The PDK used here is ASAP7 with modified .lib files: the timing, capacitance and power values were changed, while the .lef, .gds and wire RC files are unchanged. All results below are for the modified .lib, and differ from what the original PDK gives.

`src/rtl/uart_tx_queue.sv`:
```
// uart_tx_queue
//   Byte FIFO plus handshake FSM feeding the transmit side of the UART
//   controller. The producer writes bytes at system-clock rate; the FSM pops
//   one byte at a time, raises tx_start, waits for the controller's tx_busy
//   to rise and then fall, and pulses sent when the byte has gone out.
//
// Optional feature (macro UART_TXQ_TIMEOUT_EN):
//   When defined, a START state that sees no tx_busy within START_TIMEOUT
//   clocks abandons the byte, sets the sticky timeout_err and returns to IDLE.
//   When undefined, the timeout_err port and its counter do not exist.
//
// Ports:
//   clk          system clock (shared with the UART controller)
//   reset        asynchronous, active-high reset
//   clear        synchronous flush of queued bytes, overflow (and timeout_err)
//   wr_data      byte to enqueue
//   wr_en        enqueue strobe
//   full/empty   registered FIFO status
//   level        registered number of queued bytes, 0..DEPTH
//   overflow     sticky: a write was dropped because the FIFO was full
//   tx_data      byte presented to the controller, stable for the transfer
//   tx_start     transmit request to the controller
//   tx_busy      controller busy flag (asynchronous, synchronised here)
//   sent         one-clk pulse when a byte's transmission completes
//   timeout_err  sticky start-timeout flag (UART_TXQ_TIMEOUT_EN only)

module uart_tx_queue #(
  parameter int DEPTH         = 16,
  parameter int ADDR_WIDTH    = 4,
  parameter int START_TIMEOUT = 65535
) (
  input  logic                  clk,
  input  logic                  reset,
  input  logic                  clear,
  input  logic [7:0]            wr_data,
  input  logic                  wr_en,
  output logic                  full,
  output logic                  empty,
  output logic [ADDR_WIDTH:0]   level,
  output logic                  overflow,
  output logic [7:0]            tx_data,
  output logic                  tx_start,
  input  logic                  tx_busy,
  output logic                  sent
`ifdef UART_TXQ_TIMEOUT_EN
  ,
  output logic                  timeout_err
`endif
);

  typedef enum logic [1:0] {
    IDLE      = 2'd0,
    START     = 2'd1,
    WAIT_DONE = 2'd2
  } state_t;

  localparam logic [ADDR_WIDTH:0] PTR_ONE = {{ADDR_WIDTH{1'b0}}, 1'b1};

  state_t state;
  state_t state_nxt;

  logic [7:0]          mem [DEPTH];
  logic [ADDR_WIDTH:0] wr_ptr;
  logic [ADDR_WIDTH:0] rd_ptr;
  logic [ADDR_WIDTH:0] wr_ptr_nxt;
  logic [ADDR_WIDTH:0] rd_ptr_nxt;

  logic busy_p0;
  logic busy_s;
  logic push;
  logic pop;
  logic timeout_hit;

  // Stage p0 -> busy_s: two-flop synchroniser for the baud-domain busy flag.
  always_ff @(posedge clk or posedge reset) begin
    if (reset) begin
      busy_p0 <= 1'b0;
      busy_s  <= 1'b0;
    end else begin
      busy_p0 <= tx_busy;
      busy_s  <= busy_p0;
    end
  end

  // full is the registered flag, so a write meeting a same-cycle pop on a
  // full queue is still dropped. A write during clear is discarded, and no
  // pop is started while the pointers are being flushed.
  assign push = wr_en && !full && !clear;
  assign pop  = (state == IDLE) && !empty && !busy_s && !clear;

  always_comb begin
    wr_ptr_nxt = wr_ptr;
    rd_ptr_nxt = rd_ptr;
    if (clear) begin
      wr_ptr_nxt = '0;
      rd_ptr_nxt = '0;
    end else begin
      if (push) wr_ptr_nxt = wr_ptr + PTR_ONE;
      if (pop)  rd_ptr_nxt = rd_ptr + PTR_ONE;
    end
  end

  // Storage is not reset; only the pointers define which entries are valid.
  always_ff @(posedge clk) begin
    if (push) mem[wr_ptr[ADDR_WIDTH-1:0]] <= wr_data;
  end

  // Status flags are computed from the next pointer values so that they are
  // registered yet consistent with the pointers on every cycle.
  always_ff @(posedge clk or posedge reset) begin
    if (reset) begin
      wr_ptr   <= '0;
      rd_ptr   <= '0;
      full     <= 1'b0;
      empty    <= 1'b1;
      level    <= '0;
      overflow <= 1'b0;
    end else begin
      wr_ptr   <= wr_ptr_nxt;
      rd_ptr   <= rd_ptr_nxt;
      full     <= (wr_ptr_nxt[ADDR_WIDTH-1:0] == rd_ptr_nxt[ADDR_WIDTH-1:0]) &&
                  (wr_ptr_nxt[ADDR_WIDTH] != rd_ptr_nxt[ADDR_WIDTH]);
      empty    <= (wr_ptr_nxt == rd_ptr_nxt);
      level    <= wr_ptr_nxt - rd_ptr_nxt;
      if (clear)
        overflow <= 1'b0;
      else if (wr_en && full)
        overflow <= 1'b1;
    end
  end

  // tx_data is loaded on the pop and held until the next pop.
  always_ff @(posedge clk or posedge reset) begin
    if (reset)
      tx_data <= '0;
    else if (pop)
      tx_data <= mem[rd_ptr[ADDR_WIDTH-1:0]];
  end

`ifdef UART_TXQ_TIMEOUT_EN
  localparam logic [15:0] TIMEOUT_LAST = 16'(START_TIMEOUT - 1);

  logic [15:0] start_cnt;

  // Counts cycles spent in START; it is zero on the first START cycle.
  always_ff @(posedge clk or posedge reset) begin
    if (reset)
      start_cnt <= '0;
    else if (state != START)
      start_cnt <= '0;
    else
      start_cnt <= start_cnt + 16'd1;
  end

  assign timeout_hit = (state == START) && (start_cnt == TIMEOUT_LAST);

  always_ff @(posedge clk or posedge reset) begin
    if (reset)
      timeout_err <= 1'b0;
    else if (clear)
      timeout_err <= 1'b0;
    else if (timeout_hit && !busy_s)
      timeout_err <= 1'b1;
  end
`else
  assign timeout_hit = 1'b0;
`endif

  // FSM state register.
  always_ff @(posedge clk or posedge reset) begin
    if (reset)
      state <= IDLE;
    else
      state <= state_nxt;
  end

  // FSM next-state logic.
  always_comb begin
    state_nxt = state;
    case (state)
      IDLE: begin
        if (pop) state_nxt = START;
      end
      START: begin
        if (busy_s)
          state_nxt = WAIT_DONE;
        else if (timeout_hit)
          state_nxt = IDLE;
      end
      WAIT_DONE: begin
        if (!busy_s) state_nxt = IDLE;
      end
      default: state_nxt = IDLE;
    endcase
  end

  // FSM outputs. Both depend on the synchronised busy flag so that tx_start
  // falls, and sent fires, in the same cycle the FSM sees the busy edge.
  always_comb begin
    tx_start = 1'b0;
    sent     = 1'b0;
    case (state)
      START:     tx_start = !busy_s;
      WAIT_DONE: sent     = !busy_s;
      default: begin
        tx_start = 1'b0;
        sent     = 1'b0;
      end
    endcase
  end

endmodule
```
`config.mk`:
```
export PLATFORM = asap7
export DESIGN_NAME = uart_tx_queue
export DESIGN_NICKNAME = d
export VERILOG_FILES = /design/src/rtl/uart_tx_queue.sv
export SDC_FILE = /design/constraint.sdc
export NUM_CORES = 1
export LEC_CHECK = 0
export BUFFER_PORTS_ARGS = -buffer_cell BUFx4_ASAP7_75t_R
export CORE_ASPECT_RATIO = 1.25
export CORE_MARGIN = 1
export CORE_UTILIZATION = 32
export CORNER = WC
export DETAILED_ROUTE_END_ITERATION = 10
export GPL_TIMING_DRIVEN = 0
export PLACE_DENSITY_LB_ADDON = 0.05
export RECOVER_POWER = 100
export SYNTH_ARGS = -nofsm -noshare
export SYNTH_HDL_FRONTEND = slang
export SYNTH_SLANG_ARGS = --single-unit
export TNS_END_PERCENT = 20
export WC_NLDM_LIB_FILES = /design/modified/asap7sc7p5t_AO_RVT_SS_nldm_211120.lib /design/modified/asap7sc7p5t_INVBUF_RVT_SS_nldm_220122.lib /design/modified/asap7sc7p5t_OA_RVT_SS_nldm_211120.lib /design/modified/asap7sc7p5t_SIMPLE_RVT_SS_nldm_211120.lib /design/modified/asap7sc7p5t_SEQ_RVT_SS_nldm_220123.lib
```
`constraint.sdc`:
```
# times in ps, capacitances in fF
create_clock -name clk -period 615 [get_ports clk]
set_clock_uncertainty 10 [all_clocks]
set_input_delay 30.75 -clock clk [delete_from_list [all_inputs] [get_ports clk]]
set_output_delay 30.75 -clock clk [all_outputs]
set_load 1 [all_outputs]
```
`asap7_excerpts/config.mk`:
```
# Some lines of asap7/config.mk
# A value set with ?= is a default, which the design's own settings replace.
export DONT_USE_CELLS          = *x1p*_ASAP7* *xp*_ASAP7*
export DONT_USE_CELLS          += SDF* ICG*
export IO_PLACER_H             ?= M4
export IO_PLACER_V             ?= M5
export PLACE_DENSITY ?= 0.60
export MIN_ROUTING_LAYER       ?= M2
export MIN_CLK_ROUTING_LAYER   ?= M4
export MAX_ROUTING_LAYER       ?= M7
```
`asap7_excerpts/tech.lef`:
```
# Some lines of asap7/lef/asap7_tech_1x_201209.lef
LAYER M1
  TYPE ROUTING ;
  DIRECTION VERTICAL ;
  PITCH 0.036 ;
  WIDTH 0.018 ;
END M1
LAYER M2
  TYPE ROUTING ;
  DIRECTION HORIZONTAL ;
  WIDTH 0.018 ;
  PITCH 0.045 0.036 ;
END M2
LAYER M3
  TYPE ROUTING ;
  DIRECTION VERTICAL ;
  PITCH 0.036 ;
  WIDTH 0.018 ;
END M3
LAYER M4
  TYPE ROUTING ;
  DIRECTION HORIZONTAL ;
  PITCH 0.048 ;
  WIDTH 0.024 ;
END M4
LAYER M5
  TYPE ROUTING ;
  DIRECTION VERTICAL ;
  PITCH 0.048 ;
  WIDTH 0.024 ;
END M5
LAYER M6
  TYPE ROUTING ;
  DIRECTION HORIZONTAL ;
  PITCH 0.064 ;
  WIDTH 0.032 ;
END M6
LAYER M7
  TYPE ROUTING ;
  DIRECTION VERTICAL ;
  PITCH 0.064 ;
  WIDTH 0.032 ;
  TYPE ROUTING ;
  DIRECTION VERTICAL ;
END M7
# Some lines of asap7/lef/asap7sc7p5t_28_R_1x_220121a.lef
SITE asap7sc7p5t
  CLASS CORE ;
  SIZE 0.054 BY 0.270 ;
END asap7sc7p5t
```
`asap7_excerpts/setRC.tcl`:
```
# Some lines of asap7/setRC.tcl
# Resistance in kohm and capacitance in fF, per um of wire. Final timing uses extracted values instead.
set_layer_rc -layer M2 -resistance 4.62311E-02 -capacitance 1.84542E-01
set_layer_rc -layer M3 -resistance 3.63251E-02 -capacitance 1.53955E-01
set_layer_rc -layer M4 -resistance 2.03083E-02 -capacitance 1.89434E-01
set_layer_rc -layer M5 -resistance 1.93005E-02 -capacitance 1.71593E-01
set_layer_rc -layer M6 -resistance 1.18619E-02 -capacitance 1.76146E-01
set_layer_rc -layer M7 -resistance 1.25311E-02 -capacitance 1.47030E-01
set_wire_rc -signal -resistance 3.23151E-02 -capacitance 1.73323E-01
set_wire_rc -clock -resistance 5.13971E-02 -capacitance 1.44549E-01
```
`asap7_excerpts/modified/cells.lib`:
```
/* modified .lib: these are not the original PDK's values */
/* An excerpt, not the whole library; the values are the modified ones that the flow read. It holds,
   for a selection of cell families, the type with the most total area after synthesis of run 1.
   Some cells of the worst setup path after layout of run 1 are included. Some of that path's arcs
   have their delay table, with only the index points near the path's slews and loads. Of an arc's
   conditions, only those that set its delay on the path are kept. Further tables are examples, with
   their first few index points only. Units and nominal conditions, the same in each file, are given
   once. Other cells, attributes and tables are omitted. */
/* /design/modified/asap7sc7p5t_AO_RVT_SS_nldm_211120.lib (modified) */
library (asap7sc7p5t_AO_RVT_SS_nldm_211120) {
  delay_model : table_lookup;
  capacitive_load_unit (1,ff);
  leakage_power_unit : "1pW";
  time_unit : "1ps";
  voltage_unit : "1V";
  nom_voltage : 0.63;
  lu_table_template (delay_template_7x7_x1) {
    variable_1 : input_net_transition;
    variable_2 : total_output_net_capacitance;
  }
  cell (AO21x1_ASAP7_75t_R) {
    area : 0.08748;
    leakage_power () {
      value : 1069.03;
    }
    pin (Y) {
      direction : output;
      function : "(A1 * A2) + (B)";
      max_capacitance : 46.08;
    }
    pin (A1) {
      direction : input;
      capacitance : 0.632842;
    }
    pin (A2) {
      direction : input;
      capacitance : 0.64975;
    }
    pin (B) {
      direction : input;
      capacitance : 0.650843;
    }
  }
  cell (AOI22x1_ASAP7_75t_R) {
    area : 0.1458;
    pin (Y) {
      direction : output;
      function : "(!A1 * !B1) + (!A1 * !B2) + (!A2 * !B1) + (!A2 * !B2)";
      max_capacitance : 46.08;
      timing () {
        related_pin : "A2";
        timing_sense : negative_unate;
        timing_type : combinational;
        when : "(A1 * !B1 * B2)";
        cell_rise (delay_template_7x7_x1) {
          index_1 ("20, 40");
          index_2 ("0.72, 1.44");
          values ( \
            "31.5592, 38.7803", \
            "39.8046, 47.9739" \
          );
        }
      }
    }
    pin (A1) {
      direction : input;
      capacitance : 1.21482;
    }
    pin (A2) {
      direction : input;
      capacitance : 1.38017;
    }
    pin (B1) {
      direction : input;
      capacitance : 1.10839;
    }
    pin (B2) {
      direction : input;
      capacitance : 1.27717;
    }
  }
}
/* /design/modified/asap7sc7p5t_INVBUF_RVT_SS_nldm_220122.lib (modified) */
library (asap7sc7p5t_INVBUF_RVT_SS_nldm_211120) {
  lu_table_template (delay_template_7x7_x1) {
    variable_1 : input_net_transition;
    variable_2 : total_output_net_capacitance;
  }
  cell (BUFx2_ASAP7_75t_R) {
    area : 0.0729;
    leakage_power () {
      value : 1848.18;
    }
    pin (Y) {
      direction : output;
      function : "A";
      max_capacitance : 92.16;
    }
    pin (A) {
      direction : input;
      capacitance : 0.62806;
    }
  }
  cell (BUFx6f_ASAP7_75t_R) {
    area : 0.1458;
    pin (Y) {
      direction : output;
      function : "A";
      max_capacitance : 184.32;
      timing () {
        related_pin : "A";
        timing_sense : positive_unate;
        timing_type : combinational;
        cell_rise (delay_template_7x7_x1) {
          index_1 ("10, 20, 40");
          index_2 ("2.88, 5.76, 11.52");
          values ( \
            "17.724, 20.7673, 26.0322", \
            "20.6113, 23.5787, 28.843", \
            "25.8166, 28.7652, 34.1052" \
          );
        }
      }
    }
    pin (A) {
      direction : input;
      capacitance : 1.38786;
    }
  }
  cell (INVx1_ASAP7_75t_R) {
    area : 0.04374;
    leakage_power () {
      value : 452.581;
    }
    pin (Y) {
      direction : output;
      function : "!A";
      max_capacitance : 46.08;
      timing () {
        related_pin : "A";
        timing_sense : negative_unate;
        timing_type : combinational;
        cell_rise (delay_template_7x7_x1) {
          index_1 ("5, 10, 20");
          index_2 ("0.72, 1.44");
          values ( \
            "11.6252, 17.1093", \
            "13.6954, 19.2174", \
            "17.7957, 23.4337" \
          );
        }
      }
    }
    pin (A) {
      direction : input;
      capacitance : 0.480376;
    }
  }
}
/* /design/modified/asap7sc7p5t_OA_RVT_SS_nldm_211120.lib (modified) */
library (asap7sc7p5t_OA_RVT_SS_nldm_211120) {
  lu_table_template (delay_template_7x7_x1) {
    variable_1 : input_net_transition;
    variable_2 : total_output_net_capacitance;
  }
  power_lut_template (power_template_7x7_x1) {
    variable_1 : input_transition_time;
    variable_2 : total_output_net_capacitance;
  }
  cell (OA211x2_ASAP7_75t_R) {
    area : 0.11664;
    leakage_power () {
      value : 1593.75;
    }
    pin (Y) {
      direction : output;
      function : "(A1 * B * C) + (A2 * B * C)";
      max_capacitance : 92.16;
      internal_power () {
        related_pin : "C";
        when : "(!A1 * A2 * B)";
        rise_power (power_template_7x7_x1) {
          index_1 ("5, 10, 20");
          index_2 ("1.44, 2.88");
          values ( \
            "0.116805, 0.119866", \
            "0.116256, 0.119326", \
            "0.115289, 0.118603" \
          );
        }
      }
    }
    pin (A1) {
      direction : input;
      capacitance : 0.380115;
    }
    pin (A2) {
      direction : input;
      capacitance : 0.404379;
    }
    pin (B) {
      direction : input;
      capacitance : 0.306551;
    }
    pin (C) {
      direction : input;
      capacitance : 0.315131;
    }
  }
  cell (OA21x2_ASAP7_75t_R) {
    area : 0.10206;
    pin (Y) {
      direction : output;
      function : "(A1 * B) + (A2 * B)";
      max_capacitance : 92.16;
      timing () {
        related_pin : "B";
        timing_sense : positive_unate;
        timing_type : combinational;
        when : "(A1 * !A2)";
        cell_rise (delay_template_7x7_x1) {
          index_1 ("40, 80");
          index_2 ("1.44, 2.88");
          values ( \
            "60.6831, 69.4266", \
            "73.1468, 82.1452" \
          );
        }
      }
    }
    pin (A1) {
      direction : input;
      capacitance : 0.430924;
    }
    pin (A2) {
      direction : input;
      capacitance : 0.456056;
    }
    pin (B) {
      direction : input;
      capacitance : 0.446551;
    }
  }
}
/* /design/modified/asap7sc7p5t_SIMPLE_RVT_SS_nldm_211120.lib (modified) */
library (asap7sc7p5t_SIMPLE_RVT_SS_nldm_211120) {
  lu_table_template (delay_template_7x7_x1) {
    variable_1 : input_net_transition;
    variable_2 : total_output_net_capacitance;
  }
  power_lut_template (power_template_7x7_x1) {
    variable_1 : input_transition_time;
    variable_2 : total_output_net_capacitance;
  }
  cell (AND3x1_ASAP7_75t_R) {
    area : 0.08748;
    leakage_power () {
      value : 1296.71;
    }
    pin (Y) {
      direction : output;
      function : "(A * B * C)";
      max_capacitance : 46.08;
    }
    pin (A) {
      direction : input;
      capacitance : 0.570615;
    }
    pin (B) {
      direction : input;
      capacitance : 0.531578;
    }
    pin (C) {
      direction : input;
      capacitance : 0.530757;
    }
  }
  cell (AND4x2_ASAP7_75t_R) {
    area : 0.11664;
    pin (Y) {
      direction : output;
      function : "(A * B * C * D)";
      max_capacitance : 92.16;
      timing () {
        related_pin : "B";
        timing_sense : positive_unate;
        timing_type : combinational;
        cell_rise (delay_template_7x7_x1) {
          index_1 ("40, 80");
          index_2 ("1.44, 2.88");
          values ( \
            "83.8172, 94.6814", \
            "97.2841, 108.049" \
          );
        }
      }
    }
    pin (A) {
      direction : input;
      capacitance : 0.573995;
    }
    pin (B) {
      direction : input;
      capacitance : 0.530551;
    }
    pin (C) {
      direction : input;
      capacitance : 0.526777;
    }
    pin (D) {
      direction : input;
      capacitance : 0.545157;
    }
  }
  cell (FAx1_ASAP7_75t_R) {
    area : 0.20412;
    leakage_power () {
      value : 3046.51;
    }
    pin (CON) {
      direction : output;
      function : "(!A * !B) + (!A * !CI) + (!B * !CI)";
      max_capacitance : 46.08;
      timing () {
        related_pin : "A";
        timing_sense : negative_unate;
        timing_type : combinational;
        cell_rise (delay_template_7x7_x1) {
          index_1 ("5, 10");
          index_2 ("0.72, 1.44");
          values ( \
            "31.6363, 41.757", \
            "33.4843, 43.636" \
          );
        }
      }
    }
    pin (SN) {
      direction : output;
      function : "(A * B * !CI) + (A * !B * CI) + (!A * B * CI) + (!A * !B * !CI)";
      max_capacitance : 46.08;
    }
    pin (A) {
      direction : input;
      capacitance : 1.91682;
    }
    pin (B) {
      direction : input;
      capacitance : 2.09734;
    }
    pin (CI) {
      direction : input;
      capacitance : 1.59155;
    }
  }
  cell (NAND2x1_ASAP7_75t_R) {
    area : 0.08748;
    leakage_power () {
      value : 805.721;
    }
    pin (Y) {
      direction : output;
      function : "(!A) + (!B)";
      max_capacitance : 46.08;
      timing () {
        related_pin : "A";
        timing_sense : negative_unate;
        timing_type : combinational;
        cell_rise (delay_template_7x7_x1) {
          index_1 ("5, 10, 20");
          index_2 ("0.72, 1.44");
          values ( \
            "14.9452, 19.6842", \
            "16.5869, 21.3665", \
            "20.119, 24.8696" \
          );
        }
      }
      internal_power () {
        related_pin : "B";
        rise_power (power_template_7x7_x1) {
          index_1 ("5, 10");
          index_2 ("0.72, 1.44");
          values ( \
            "0.10219, 0.105387", \
            "0.0979935, 0.101996" \
          );
        }
      }
    }
    pin (A) {
      direction : input;
      capacitance : 0.869405;
    }
    pin (B) {
      direction : input;
      capacitance : 0.868977;
    }
  }
  cell (NOR2x1_ASAP7_75t_R) {
    area : 0.08748;
    leakage_power () {
      value : 1460.73;
    }
    pin (Y) {
      direction : output;
      function : "(!A * !B)";
      max_capacitance : 46.08;
      timing () {
        related_pin : "A";
        timing_sense : negative_unate;
        timing_type : combinational;
        cell_rise (delay_template_7x7_x1) {
          index_1 ("5, 10");
          index_2 ("0.72, 1.44");
          values ( \
            "14.9208, 19.8964", \
            "16.6672, 21.6797" \
          );
        }
      }
    }
    pin (A) {
      direction : input;
      capacitance : 0.789772;
    }
    pin (B) {
      direction : input;
      capacitance : 0.802749;
    }
  }
  cell (OR3x1_ASAP7_75t_R) {
    area : 0.08748;
    leakage_power () {
      value : 1177.71;
    }
    pin (Y) {
      direction : output;
      function : "(A) + (B) + (C)";
      max_capacitance : 46.08;
      timing () {
        related_pin : "A";
        timing_sense : positive_unate;
        timing_type : combinational;
        cell_rise (delay_template_7x7_x1) {
          index_1 ("5, 10");
          index_2 ("0.72, 1.44, 2.88");
          values ( \
            "15.7857, 19.7847, 27.4478", \
            "17.2167, 21.2355, 28.9346" \
          );
        }
      }
    }
    pin (A) {
      direction : input;
      capacitance : 0.499753;
    }
    pin (B) {
      direction : input;
      capacitance : 0.464922;
    }
    pin (C) {
      direction : input;
      capacitance : 0.465396;
    }
  }
  cell (TIEHIx1_ASAP7_75t_R) {
    area : 0.04374;
    leakage_power () {
      value : 0.993098;
    }
    pin (H) {
      direction : output;
      function : "1";
    }
  }
  cell (XNOR2x2_ASAP7_75t_R) {
    area : 0.16038;
    leakage_power () {
      value : 3575.16;
    }
    pin (Y) {
      direction : output;
      function : "(A * B) + (!A * !B)";
      max_capacitance : 92.16;
      timing () {
        related_pin : "A";
        timing_sense : negative_unate;
        timing_type : combinational;
        when : "!B";
        cell_fall (delay_template_7x7_x1) {
          index_1 ("10, 20, 40");
          index_2 ("1.44, 2.88, 5.76");
          values ( \
            "73.0052, 80.7616, 93.2901", \
            "77.7862, 85.5295, 98.0228", \
            "86.3522, 94.0766, 106.583" \
          );
        }
      }
    }
    pin (A) {
      direction : input;
      capacitance : 0.784906;
    }
    pin (B) {
      direction : input;
      capacitance : 0.747148;
    }
  }
}
/* /design/modified/asap7sc7p5t_SEQ_RVT_SS_nldm_220123.lib (modified) */
library (asap7sc7p5t_SEQ_RVT_SS_nldm_220123) {
  lu_table_template (delay_template_7x7) {
    variable_1 : input_net_transition;
    variable_2 : total_output_net_capacitance;
  }
  power_lut_template (passive_power_template_7x1) {
    variable_1 : input_transition_time;
  }
  cell (DFFASRHQNx1_ASAP7_75t_R) {
    area : 0.37908;
    pin (QN) {
      direction : output;
      function : "IQN";
      max_capacitance : 46.08;
      timing () {
        related_pin : "CLK";
        timing_sense : non_unate;
        timing_type : rising_edge;
        cell_rise (delay_template_7x7) {
          index_1 ("20, 40");
          index_2 ("1.44, 2.88");
          values ( \
            "79.321, 91.3184", \
            "85.4815, 97.4764" \
          );
        }
      }
    }
    pin (CLK) {
      direction : input;
      capacitance : 0.494739;
    }
    pin (D) {
      direction : input;
      capacitance : 0.601705;
    }
    pin (RESETN) {
      direction : input;
      capacitance : 0.802588;
    }
    pin (SETN) {
      direction : input;
      capacitance : 1.17011;
    }
    ff (IQN,IQNN) {
      clear : "!SETN";
      clocked_on : "CLK";
      next_state : "!D";
      preset : "!RESETN";
    }
  }
  cell (DFFHQNx1_ASAP7_75t_R) {
    area : 0.2916;
    leakage_power () {
      value : 2266.73;
    }
    pin (QN) {
      direction : output;
      function : "IQN";
      max_capacitance : 46.08;
    }
    pin (CLK) {
      direction : input;
      capacitance : 0.509167;
      internal_power () {
        when : "(!D * !QN)";
        fall_power (passive_power_template_7x1) {
          index_1 ("5, 10");
          values ( \
            "0.406172, 0.404279" \
          );
        }
      }
    }
    pin (D) {
      direction : input;
      capacitance : 0.598188;
    }
    ff (IQN,IQNN) {
      clocked_on : "CLK";
      next_state : "!D";
    }
  }
}
```
(results with the modified .lib)
### Yosys cells after proc, flatten, opt, wreduce, memory -nomap -nowiden

Memory sizes are Yosys's and may differ from the RTL's. A register that Yosys moved wholly into a read port is not among the register bits.
Index checks and enable logic that the tools add are counted.

* bits in registers: 22
* bits of input ports: 13
* memories: 1
* ROM bits: 0
* output and inout bits: 18
* logic and storage cells: 49
* bits in writable memories: 128
* bits in latches: 0

Memories
* mem: words 16, width 8, rd ports 1, clocked after memory_dff 1, wr ports 1, RTL line 62 `logic [7:0] mem [DEPTH];`

* bitwise operators: 0
* multiplexer cells: 14
* order comparisons: 0
* reductions and logical operators: 14
* multipliers: 0
* $add $sub $neg: 3
* equality and inequality tests: 8
* divide/modulo/power cells: 0
* shift operators: 0

Operators with widths (number)
* two-way mux 5 bit: 4
* adder 5 x 1 -> 5 bit, second input constant: 2
* logical AND 1 bit: 7
* two-way mux 1 bit: 6
* two-way mux 2 bit: 3
* inequality test 2 bit, second input constant: 3
* one-hot mux 2 bit (3 select lines): 1
* == test 5 bit: 1
* subtractor 5 bit: 1
* == test 4 bit: 1
* logical NOT 1 bit: 4
* AND reduction 3 bit: 1
* == test 2 x 1 -> 1 bit, second input constant: 1
* == test 2 bit, second input constant: 1
* logical NOT 2 bit: 1
* nonzero test 2 bit: 1
* inequality test 1 bit: 1

### Logic depth before layout (Yosys ltp)

Gate-level depths: netlist of run 1.

* word-level depth: 8
* depth in mapped cells: 9
* gate-level depth less buffers: 7

### Worst setup path after synthesis of run 1

No wires, ideal clock.

* path type: register to register
* from: register busy_s
* to: register level[4]
* data arrival time: 526.9 ps
* setup slack: 42.3 ps
* stages on the path, launching flop included: 9
* path buffers: 1
* library setup time: 35.8 ps
* cell sequence: DFFASRHQNx1 > AND4x2 > BUFx6f > AND4x1 > AO21x2 > FAx1 > MAJx2 > OA21x2 > XNOR2x1

* longest elaborated chain between the ends: 6

Ends and longest elaborated chain
* from (decl): RTL line 69 `logic busy_s;`
* from (signal assigned): RTL line 81 `busy_s <= busy_p0;`
* logical NOT 1 bit: RTL line 89 `assign pop = (state == IDLE) && !empty && !busy_s && !clear;`
* logical AND 1 bit (2 in series): RTL line 89
* two-way mux 5 bit: RTL line 99 `if (pop) rd_ptr_nxt = rd_ptr + PTR_ONE;`
* two-way mux 5 bit: RTL line 94 `if (clear) begin`
* named net rd_ptr_nxt[1]: RTL line 66 `logic [ADDR_WIDTH:0] rd_ptr_nxt;`
* subtractor 5 bit: RTL line 124 `level <= wr_ptr_nxt - rd_ptr_nxt;`
* to (signal assigned): RTL line 124
* to (decl): RTL line 39 `output logic [ADDR_WIDTH:0] level,`

The timed path passes the listed nets, and every way through them passes these cells.
A chain may end at the register's enable or synchronous reset.

### Worst setup path after layout of run 1

* from: register busy_s
* to: register empty

* longest elaborated chain between the ends: 6

Ends and longest elaborated chain
* logical NOT 1 bit: RTL line 89
* logical AND 1 bit (2 in series): RTL line 89
* two-way mux 5 bit: RTL line 99
* two-way mux 5 bit: RTL line 94
* == test 5 bit: RTL line 123 `empty <= (wr_ptr_nxt == rd_ptr_nxt);`
* to (signal assigned): RTL line 123
* to (decl): RTL line 38 `output logic empty,`

No other way between the ends.

### The excerpt's cells in the synthesized netlist of run 1

Instances and area
* DFFHQNx1: number 128, area of all instances 37.325 µm²
* DFFASRHQNx1: number 30, area of all instances 11.372 µm²
* NAND2x1: number 128, area of all instances 11.197 µm²
* OA211x2: number 64, area of all instances 7.465 µm²
* OA21x2: number 72, area of all instances 7.348 µm²
* NOR2x1: number 82, area of all instances 7.173 µm²
* AO21x1: number 70, area of all instances 6.124 µm²
* INVx1: number 96, area of all instances 4.199 µm²
* OR3x1: number 48, area of all instances 4.199 µm²
* BUFx2: number 57, area of all instances 4.155 µm²
* AND3x1: number 20, area of all instances 1.750 µm²
* XNOR2x2: number 6, area of all instances 0.962 µm²
* FAx1: number 2, area of all instances 0.408 µm²
* AOI22x1: number 1, area of all instances 0.146 µm²
* BUFx6f: number 1, area of all instances 0.146 µm²
* AND4x2: number 1, area of all instances 0.117 µm²
* TIEHIx1: number 1, area of all instances 0.044 µm²
* types not in the excerpt (19): number 45, area of all instances 4.913 µm²
* all cells: number 852, area of all instances 109.044 µm²

### Slew, load and delay along the final worst setup path of run 1

Extracted parasitics: loads include the wires, and delays are computed at the effective capacitance, not at the whole load.

* path type: register to register
* launch clock arrival: 107.3 ps

Arcs
* DFFASRHQNx1: arc CLK -> QN, edge in and out rise -> rise, input wire delay 0.0 ps, slew at the input 20.3 ps, fanout 4, load capacitance 2.71 fF, arc delay 89.9 ps, arrival at the output 197.2 ps
* AND4x2: arc B -> Y, edge in and out rise -> rise, input wire delay 0.4 ps, slew at the input 53.9 ps, fanout 1, load capacitance 1.44 fF, arc delay 88.4 ps, arrival at the output 285.9 ps
* BUFx6f: arc A -> Y, edge in and out rise -> rise, input wire delay 0.1 ps, slew at the input 37.7 ps, fanout 8, load capacitance 8.46 fF, arc delay 29.2 ps, arrival at the output 315.2 ps
* AND2x2: arc A -> Y, edge in and out rise -> rise, input wire delay 3.3 ps, slew at the input 25.0 ps, fanout 2, load capacitance 1.37 fF, arc delay 47.9 ps, arrival at the output 366.4 ps
* XNOR2x2: arc A -> Y, edge in and out rise -> fall, input wire delay 0.1 ps, slew at the input 26.7 ps, fanout 2, load capacitance 2.25 fF, arc delay 84.9 ps, arrival at the output 451.5 ps
* AOI22x1: arc A2 -> Y, edge in and out fall -> rise, input wire delay 0.3 ps, slew at the input 33.7 ps, fanout 1, load capacitance 0.52 fF, arc delay 35.1 ps, arrival at the output 486.8 ps
* AND5x1: arc C -> Y, edge in and out rise -> rise, input wire delay 0.0 ps, slew at the input 60.8 ps, fanout 2, load capacitance 1.94 fF, arc delay 108.7 ps, arrival at the output 595.6 ps
* OA21x2: arc B -> Y, edge in and out rise -> rise, input wire delay 0.5 ps, slew at the input 60.6 ps, fanout 1, load capacitance 1.22 fF, arc delay 65.7 ps, arrival at the output 661.8 ps

* data arrival time: 661.9 ps
* required time: 679.6 ps
* setup slack: 17.7 ps

(results with the modified .lib)
==> qor.yml, run 1 <==
max_cap_viol_count: 0
drive_gt1_frac: 0.330
clk_pin_slew_ps: 23
rows: 76
die_area_um2: 419
grt_max_degree: 17
avgSynthCellArea_um2: 0.128
grt_pass1_vias: 6753
synth_cell_type_count: 36
wl_m4_um: 143
max-vdd-ir-drop_uv: 2280
crit_type: "flip-flop to flip-flop"
drc: 0
firstDrtPassIters: 4
min_path_cells: 3
n_antenna_cell: 0
rsz0062_at_grt: "no"
reg2reg_to: "empty$_DFF_PP1_"
cts.sinks: 158
ys_seq_elements: 158
gr-usage-m3: 0.183
m2_length_um: 1210
vias_per_cell: 6.66
required_ps: 680
critPathLaunchType: "flip-flop"
yosysTopAreaCell: "DFFHQNx1"
io_buffers: 30
status: "completed"
final_cell_mix: "NAND2x1, DFFHQNx1, INVx1"
cts_max_level: 4
setup_viol: 0
synthCells: 852
slew_violations: 0
totalWireLength_um: 2890
hold_path.class: "input port to flip-flop"
vias: 7488
slowest_delay_ps: 109
die_w_um: 18.5
grt-ovfl-total: 0
cp_max_fo: 8
path_delay_family: "simple AND/OR/NAND/NOR gates"
worstRegToRegCells: 7
gr-usage-m4: 0.0201
crit_path_top_delay_cell: "AND5x1"
r2r_start: "busy_s$_DFF_PP0_"
crit_chain: "AND4x2, BUFx6f, AND2x2, XNOR2x2, AOI22x1, AND5x1, OA21x2"
reg2reg_slack_ps: 18
ios: 31
grtUsagem2: 0.190
core-area_um2: 338
cts_tree: "done"
start_util: 0.323
fin_crit_ps: 597
min-delay-start: "wr_data[2]"
worst_setup_path_end_kind: "flip-flop"
p_per_area_mw_per_mm2: 5040
gp_congestion: 0.598
cts.path.max_buffers: 2
yosys_warnings: 1
cp_num_buf_inv: 1
arrival_ps: 662
timing.hold.ws_ps: 4.01
syn2layout_area_growth_pct: 14.9
synth_top_area_frac: 0.342
relSlewSlack: 0.573
yosys-top-cells-area: "DFFHQNx1, DFFASRHQNx1, NAND2x1"
top_usage_layer: "M2"
p_leak_nw: 1240
antenna_left: 0
dr_wl_m3_um: 1490
root_buffer: "BUFx4"
cts_made_buffers: 17
drtIter0Drc: 132
tightest_slew_ps: 137
clk_latency_ps: 108
ys_seq_area_frac: 0.447
hold_viol_final: 0
grt.total_usage: 0.0849
fin_nets: 975
setup_tns_ps: 0
fin_crit_sh: 0.971
min_to: "mem[1][2]$_DFFE_PP_"
wire_per_inst_um: 2.57
fmax_mhz: 1670
die_h_um: 22.6
grt_first_pass_wirelength_um: 4180
dpl.hpwl_um: 2060
synth_area_um2: 109
==> area by class of cell <==
class,instances,area [um^2]
clock inverters,9,1.14
well taps,152,4.43
multi-input cells,533,51.2
repair buffers,60,5.25
flip-flops and latches,158,48.7
fillers,1730,213
plain buffers,62,4.64
tie cells,30,1.31
clock buffers,22,4.17
inverters,98,4.37
==> what timing repair did <==
item,4_1_cts,5_1_grt
hold buffers,22,3
pin swaps,0,3
setup buffers,0,3
hold endpoints to repair,83,6
setup endpoints to repair,2,2
resized for setup,1,1
==> routing by layer <==
metal | vias up | share of wire
M7 | - | 0
M6 | 0 | 0
M5 | 0 | 0.015
M4 | 29 | 0.049
M3 | 233 | 0.52
M2 | 4273 | 0.42
M1 | 2953 | -
==> worst max-delay path by stage <==
stage / startpoint / to / slack, ps / cells past startpoint
after global routing: busy_s$_DFF_PP0_ / empty$_DFF_PP1_ / 4 / 7
final: busy_s$_DFF_PP0_ / empty$_DFF_PP1_ / 18 / 7
after global placement: rd_ptr[3]$_DFF_PP0_ / empty$_DFF_PP1_ / 1 / 5
after detailed placement: rd_ptr[3]$_DFF_PP0_ / empty$_DFF_PP1_ / 1 / 5
after CTS: busy_s$_DFF_PP0_ / empty$_DFF_PP1_ / 3 / 7
after floorplan: busy_s$_DFF_PP0_ / level[4]$_DFF_PP0_ / 42 / 8
==> cells in the mapped netlist <==
cell type,n
AO21x1,70
TIEHIx1,1
XNOR2x1,2
OR5x1,2
AO21x2,1
AND3x2,1
OR3x1,48
AOI22x1,1
OA211x2,64
INVx4,1
AND4x2,1
AND3x1,20
BUFx3,4
AND5x1,2
MAJx2,1
XNOR2x2,6
BUFx6f,1
OR4x1,2
NAND2x1,128
NOR2x1,82
OAI21x1,4
OA21x2,72
AND2x4,2
DFFHQNx1,128
AND4x1,1
DFFASRHQNx1,30
NOR3x1,1
INVx2,1
AOI21x1,2
AND2x2,5
XOR2x1,1
OR2x2,10
INVx1,96
XOR2x2,2
BUFx2,57
FAx1,2
==> worst min-delay path: stages <==
cell and delay [ps]:
BUFx2 18, BUFx4 38, AO21x1 52
==> where the power goes <==
part	switching [mW]	leakage (nW)	internal (mW)	total (mW)
clock	0.108	93.7	0.0803	0.188
combinational	0.0930	794	0.0731	0.167
sequential	0.0195	350	0.256	0.276
==> flip-flops by register name, indices dropped and copies added, names as in the netlist <==
register / count
busy_p0: 1
level: 5
rd_ptr: 5
wr_ptr: 5
overflow: 1
busy_s: 1
mem: 128
tx_data: 8
empty: 1
state: 2
full: 1
==> cell families (layout without fill, tap and decap cells) <==
group	after synthesis	count (layout)	share of synthesized area
compound gates	214	214	0.201
xor+xnor	11	11	0.0166
fa+ha+maj	3	3	0.00495
buf+inv	160	251	0.0825
flops	158	158	0.447
other cells	1	30	0.000401
simple gates	305	305	0.248
==> stage by stage <==
stage | instances | utilization | power (mW) | setup slack, ps | area [um^2]
2_1_floorplan | 881 | - | 0.402 | 42.3 | 110
3_3_place_gp | 1063 | 0.349 | 0.448 | 1.07 | 118
3_5_place_dp | 1065 | 0.349 | 0.449 | 1.28 | 118
4_1_cts | 1118 | 0.370 | 0.636 | 2.73 | 125
5_1_grt | 1124 | 0.371 | 0.654 | 4.14 | 125
6_report | 1124 | 0.371 | 0.631 | 17.7 | 125
Power figures use the tool's default switching activity.
==> run 2: changes to the inputs <==
--- a/config.mk
+++ b/config.mk
@@ -8,7 +8,7 @@
 export BUFFER_PORTS_ARGS = -buffer_cell BUFx4_ASAP7_75t_R
 export CORE_ASPECT_RATIO = 1.25
 export CORE_MARGIN = 1
-export CORE_UTILIZATION = 32
+export CORE_UTILIZATION = 62
 export CORNER = WC
 export DETAILED_ROUTE_END_ITERATION = 10
 export GPL_TIMING_DRIVEN = 0
(results with the modified .lib)
==> run 2 against run 1 <==
Combinational power down 3%. Highest routed layer unchanged. First-iteration DRC count up 21%. Fmax down 1.7%. Register-to-register slack worse by 10 ps. Sequential power about the same. Cell area down 1.5%. Sequential share of layout area up 0.58 points. Cell count down 4.6%. Total power down 1.8%.
==> qor.yml, run 2 (synthesis results as in run 1) <==
status: "completed"  # unchanged
grt_pass1_vias: 6970  # was 6753
switching_power_uw: 211  # was 220 uW
cts_made_buffers: 17  # unchanged
io_buffers: 30  # unchanged
reg2reg_slack_ps: 8  # was 18 ps
crit_end: "empty$_DFF_PP1_"  # unchanged
hold_path.class: "input port to flip-flop"  # unchanged
cp_num_buf_inv: 1  # unchanged
fin_crit_sh: 0.988  # was 0.971
setup_viol: 0  # unchanged
clkPwrFrac: 0.292  # was 0.298
rsz0062_at_grt: "yes"  # was no
drc: 0  # unchanged
rows: 54  # was 76
die_w_um: 13.9  # was 18.5 um
hold_viol_final: 0  # unchanged
gp_congestion: 0.586  # was 0.598
fin_util: 0.716  # was 0.371
grt-ovfl-total: 0  # unchanged
slowest_delay_ps: 109  # about the same
start_util: 0.632  # was 0.323
crit_chain: "AND4x2, BUFx6f, AND2x4, XNOR2x2, AOI22x1, AND5x1, OA21x2"  # was AND4x2, BUFx6f, AND2x2, XNOR2x2, AOI22x1, AND5x1, OA21x2
p_int_uw: 408  # was 410 uW
fmax_mhz: 1650  # was 1670 MHz
ios: 31  # unchanged
cts.path.max_buffers: 2  # unchanged
crit_path_start: "busy_s$_DFF_PP0_"  # unchanged
core-area_um2: 172  # was 338 um^2
pwr-share-seq: 0.447  # was 0.437
arrival_ps: 669  # was 662 ps
max-vdd-ir-drop_uv: 1800  # was 2280 uV
crit_path_top_delay_cell: "AND5x1"  # unchanged
root_buffer: "BUFx4"  # unchanged
crit_type: "flip-flop to flip-flop"  # unchanged
dpl-instance-area_um2: 117  # was 118 um^2
fin_nets: 968  # was 975
largest_reg_flops: 128  # unchanged
path_delay_family: "simple AND/OR/NAND/NOR gates"  # unchanged
final_area_um2: 123  # was 125 um^2
die_h_um: 16.8  # was 22.6 um
wire_per_inst_um: 2.17  # was 2.57 um
firstDrtPassIters: 4  # unchanged
grt_first_pass_wirelength_um: 3540  # was 4180 um
dpl.hpwl_um: 1690  # was 2060 um
clk_latency_ps: 107  # was 108 ps
p_leak_nw: 1230  # was 1240 nW
setup_tns_ps: 0  # unchanged
drtIter0Drc: 160  # was 132
combPwrFrac: 0.261  # was 0.264
vias: 7496  # was 7488
relSlewSlack: 0.377  # was 0.573
cp_max_fo: 8  # unchanged
reg2reg_to: "empty$_DFF_PP1_"  # unchanged
slew_violations: 0  # unchanged
fin_crit_ps: 607  # was 597 ps
die_area_um2: 233  # was 419 um^2
worst_setup_path_end_kind: "flip-flop"  # unchanged
required_ps: 676  # was 680 ps
syn2layout_area_growth_pct: 13.2  # was 14.9%
cts_max_level: 4  # unchanged
vias_per_cell: 6.99  # was 6.66
worstRegToRegCells: 7  # unchanged
clk_pin_slew_ps: 19  # was 23 ps
switching_share: 0.340  # was 0.349
grt_max_degree: 17  # unchanged
drive_gt1_frac: 0.324  # was 0.330
r2r_start: "busy_s$_DFF_PP0_"  # unchanged
tightest_slew_ps: 199  # was 137 ps
cts_tree: "done"  # unchanged
cp.depth: 7  # unchanged
final_cell_mix: "NAND2x1, DFFHQNx1, INVx1"  # unchanged
n_antenna_cell: 0  # unchanged
critPathLaunchType: "flip-flop"  # unchanged
p_per_area_mw_per_mm2: 5020  # was 5040 mW/mm^2
cts.sinks: 158  # unchanged
antenna_left: 0  # unchanged
grt.total_usage: 0.122  # was 0.0849
totalWireLength_um: 2320  # was 2890 um
max_cap_viol_count: 0  # unchanged
timing.hold.ws_ps: 4.38  # was 4.01 ps
## run 2: changes by cell type in the layout (fill, tap and decap cells not counted), sizes merged
cell / delta
INV: -1
BUF: -7
## run 2: power groups by stage
| stage | logic, mW | clock network [mW] | registers (mW) |
|---|---|---|---|
| after detailed placement | 0.160 | 0 | 0.282 |
| after floorplan | 0.122 | 0 | 0.280 |
| after global routing | 0.170 | 0.189 | 0.279 |
| after CTS | 0.161 | 0.182 | 0.277 |
| final | 0.162 | 0.181 | 0.277 |
| after global placement | 0.157 | 0 | 0.282 |
## run 2: area by class of cell
type,count,area (um^2)
Buffer,62,4.64
Clock buffer,22,4.13
Clock inverter,8,1.08
Fill cell,900,49.0
Inverter,98,4.36
Multi-Input combinational cell,533,51.3
Sequential cell,158,48.7
Tap cell,108,3.15
Tie cell,30,1.31
Timing Repair Buffer,53,4.75
## run 2: worst min path at each step
stage / from / to / slack [ps] / cells after the start
floorplan: tx_busy / busy_p0$_DFF_PP0_ / 4 / 0
global placement: tx_busy / busy_p0$_DFF_PP0_ / 33 / 1
detailed placement: tx_busy / busy_p0$_DFF_PP0_ / 33 / 1
CTS: wr_data[6] / mem[1][6]$_DFFE_PP_ / 1 / 3
global route: wr_data[0] / mem[2][0]$_DFFE_PP_ / 1 / 3
finish: wr_data[0] / mem[6][0]$_DFFE_PP_ / 4 / 3
## run 2: per-stage QoR
| stage | worst slack [ps] | cells | total power, mW |
|---|---|---|---|
| after floorplan | 42.3 | 881 | 0.402 |
| after global placement | 17.6 | 1019 | 0.440 |
| after detailed placement | 7.84 | 1020 | 0.442 |
| after CTS | 1.46 | 1069 | 0.620 |
| after global routing | -0.641 | 1072 | 0.638 |
| final | 7.60 | 1072 | 0.620 |
## run 2: worst min-delay path, stage by stage
cell	delay [ps]
BUFx2	18
BUFx4	36
AO21x1	51
## run 2: repair_timing
action | CTS | global route
resized for setup | 0 | 1
endpoints found under the setup margin | 0 | 2
setup buffers | 0 | 2
hold endpoints to repair | 68 | 2
hold buffers | 19 | 1
## run 2: per-layer routing
metal | vias up | track usage | wire length, um
M5 | 0 | 0.0313 | 59
M7 | - | 0 | 0
M1 | 2937 | - | -
M3 | 402 | 0.267 | 1220
M4 | 41 | 0.0340 | 215
M6 | 0 | 0 | 0
M2 | 4116 | 0.261 | 831
==> run 3: changes to the inputs <==
--- a/config.mk
+++ b/config.mk
@@ -5,7 +5,7 @@
 export SDC_FILE = /design/constraint.sdc
 export NUM_CORES = 1
 export LEC_CHECK = 0
-export BUFFER_PORTS_ARGS = -buffer_cell BUFx4_ASAP7_75t_R
+export BUFFER_PORTS_ARGS = -buffer_cell BUFx2_ASAP7_75t_R
 export CORE_ASPECT_RATIO = 1.25
 export CORE_MARGIN = 1
 export CORE_UTILIZATION = 62
(results with the modified .lib)
==> run 3 against run 2 <==
Hold slack better by 0.37 ps. Register-to-register slack hardly changed. Sequential power hardly changed. Sequential cell count stayed put. Global-route usage is 0.20 points higher. First-iteration DRC count is 4.4% higher. Count of clock-buffer cells in the layout is 3 lower. Via count is 1.8% higher. Wire length is 0.82% higher.
==> qor.yml, run 3 (synthesis results as in run 1) <==
max-vdd-ir-drop_uv: 1600  # was 1800 uV
switching_share: 0.345  # was 0.340
cts_tree: "done"  # unchanged
cts.sinks: 158  # unchanged
io_buffers: 30  # unchanged
crit_chain: "AND4x2, BUFx6f, AND2x4, XNOR2x2, AOI22x1, AND5x1, OA21x2"  # unchanged
top_usage_layer: "M3"  # unchanged
p_total_uw: 610  # was 620 uW
antenna_left: 0  # unchanged
vias_per_cell: 7.11  # was 6.99
die_h_um: 16.8  # unchanged
fin_util: 0.710  # was 0.716
drc: 0  # unchanged
switching_power_uw: 210  # was 211 uW
setup_viol: 0  # unchanged
fin_crit_sh: 0.989  # was 0.988
fin_nets: 967  # was 968
p_per_area_mw_per_mm2: 4980  # was 5020 mW/mm^2
n_antenna_cell: 0  # unchanged
p_leak_nw: 1190  # was 1230 nW
n_fill_cell: 930  # was 900
drive_gt1_frac: 0.321  # was 0.324
firstDrtPassIters: 4  # unchanged
crit_path_top_delay_cell: "AND5x1"  # unchanged
relSlewSlack: 0.595  # was 0.377
critPathLaunchType: "flip-flop"  # unchanged
grtUsagem2: 0.269  # was 0.261
vias: 7629  # was 7496
syn2layout_area_growth_pct: 12.3  # was 13.2%
hold_path.class: "input port to flip-flop"  # unchanged
die_w_um: 13.9  # unchanged
gr-usage-m4: 0.0208  # was 0.0340
required_ps: 676  # about the same
largest_reg_flops: 128  # unchanged
fin_crit_ps: 608  # was 607 ps
rsz0062_at_grt: "yes"  # unchanged
final_cell_mix: "NAND2x1, DFFHQNx1, BUFx2"  # was NAND2x1, DFFHQNx1, INVx1
rows: 54  # unchanged
pwr-share-seq: 0.455  # was 0.447
start_util: 0.632  # unchanged
totalWireLength_um: 2340  # was 2320 um
clk_latency_ps: 105  # was 107 ps
slew_violations: 0  # unchanged
grt_max_degree: 17  # unchanged
core-area_um2: 172  # unchanged
tightest_slew_ps: 130  # was 199 ps
root_buffer: "BUFx4"  # unchanged
die_area_um2: 233  # unchanged
crit_type: "flip-flop to flip-flop"  # unchanged
slowest_delay_ps: 108  # was 109 ps
cts_setup_buffers: 0  # unchanged
wire_per_inst_um: 2.18  # was 2.17 um
clkPwrFrac: 0.286  # was 0.292
timing.hold.ws_ps: 4.75  # was 4.38 ps
grt-ovfl-total: 0  # unchanged
gp_congestion: 0.592  # was 0.586
grt_first_pass_wirelength_um: 3600  # was 3540 um
cts.path.max_buffers: 2  # unchanged
arrival_ps: 669  # about the same
drtIter0Drc: 167  # was 160
fmax_mhz: 1640  # was 1650 MHz
max_cap_viol_count: 0  # unchanged
cts_max_level: 4  # unchanged
dpl.hpwl_um: 1710  # was 1690 um
ios: 31  # unchanged
grt.total_usage: 0.124  # was 0.122
reg2reg_slack_ps: 7  # was 8 ps
gr-usage-m3: 0.282  # was 0.267
p_int_uw: 398  # was 408 uW
cts_made_buffers: 17  # unchanged
status: "completed"  # unchanged
seqCellArea_um2: 48.7  # unchanged
grt_pass1_vias: 7018  # was 6970
hold_viol_final: 0  # unchanged
cp_max_fo: 8  # unchanged
multi_input_area_um2: 51.3  # unchanged
combPwrFrac: 0.259  # was 0.261
worst_setup_path_end_kind: "flip-flop"  # unchanged
clk_pin_slew_ps: 20  # was 19 ps
==> run 3: cell type report <==
class / count / area share
Multi-Input combinational cell: 533 / 0.419
Tap cell: 108 / 0.0257
Buffer: 62 / 0.0379
Clock buffer: 19 / 0.0308
Tie cell: 30 / 0.0107
Clock inverter: 13 / 0.0117
Inverter: 98 / 0.0356
Timing Repair Buffer: 52 / 0.0310
Sequential cell: 158 / 0.398
==> run 3: timing repair <==
action / in CTS / in global routing
endpoints found under the hold margin: 65 / 0
hold buffers: 21 / 0
gates resized for setup: 0 / 1
setup endpoints to repair: 0 / 3
==> run 3: critical path: cells and delay by family (launching register included) <==
kind / cells / cell delay [ps]
AND/OR/NAND/NOR: 3 / 240
AO/OA/AOI/OAI: 2 / 106
XOR/XNOR: 1 / 94
flip-flops: 1 / 92
buffers and inverters: 1 / 30
==> run 3: metrics by stage <==
| stage | setup WS [ps] | setup TNS, ps | cells | instance area (um^2) |
|---|---|---|---|---|
| floorplan | 42.3 | 0 | 881 | 110 |
| global route | -5.16 | -5.16 | 1073 | 122 |
| finish | 6.92 | 0 | 1073 | 122 |
| detailed placement | 12.5 | 0 | 1020 | 116 |
| CTS | 4.04 | 0 | 1073 | 123 |
| global placement | 18.4 | 0 | 1019 | 116 |
==> run 3: path summary, 6_finish.rpt <==
kind                                   start             endpoint  depth (start not counted)
max                         busy_s$_DFF_PP0_      empty$_DFF_PP1_                          7
min                               wr_data[1]  mem[5][1]$_DFFE_PP_                          3
max reg2reg                 busy_s$_DFF_PP0_      empty$_DFF_PP1_                          7
min reg2reg                busy_p0$_DFF_PP0_     busy_s$_DFF_PP0_                          1
max in group asynchronous              reset  rd_ptr[3]$_DFF_PP0_                          7
min in group asynchronous              reset      empty$_DFF_PP1_                          6
==> run 3: layer usage <==
metal / up-vias / wire [um] / part of all wire
M7: - / 0 / 0
M6: 0 / 0 / 0
M5: 0 / 34 / 0.015
M4: 36 / 242 / 0.10
M3: 486 / 1260 / 0.54
M2: 4169 / 804 / 0.34
M1: 2938 / - / -
==> run 3: power groups by stage <==
stage / clock network [mW] / registers, mW / logic [mW]
2_1_floorplan: 0 / 0.280 / 0.122
3_5_place_dp: 0 / 0.283 / 0.155
4_1_cts: 0.175 / 0.277 / 0.157
6_report: 0.175 / 0.277 / 0.158
5_1_grt: 0.182 / 0.279 / 0.165
3_3_place_gp: 0 / 0.282 / 0.153
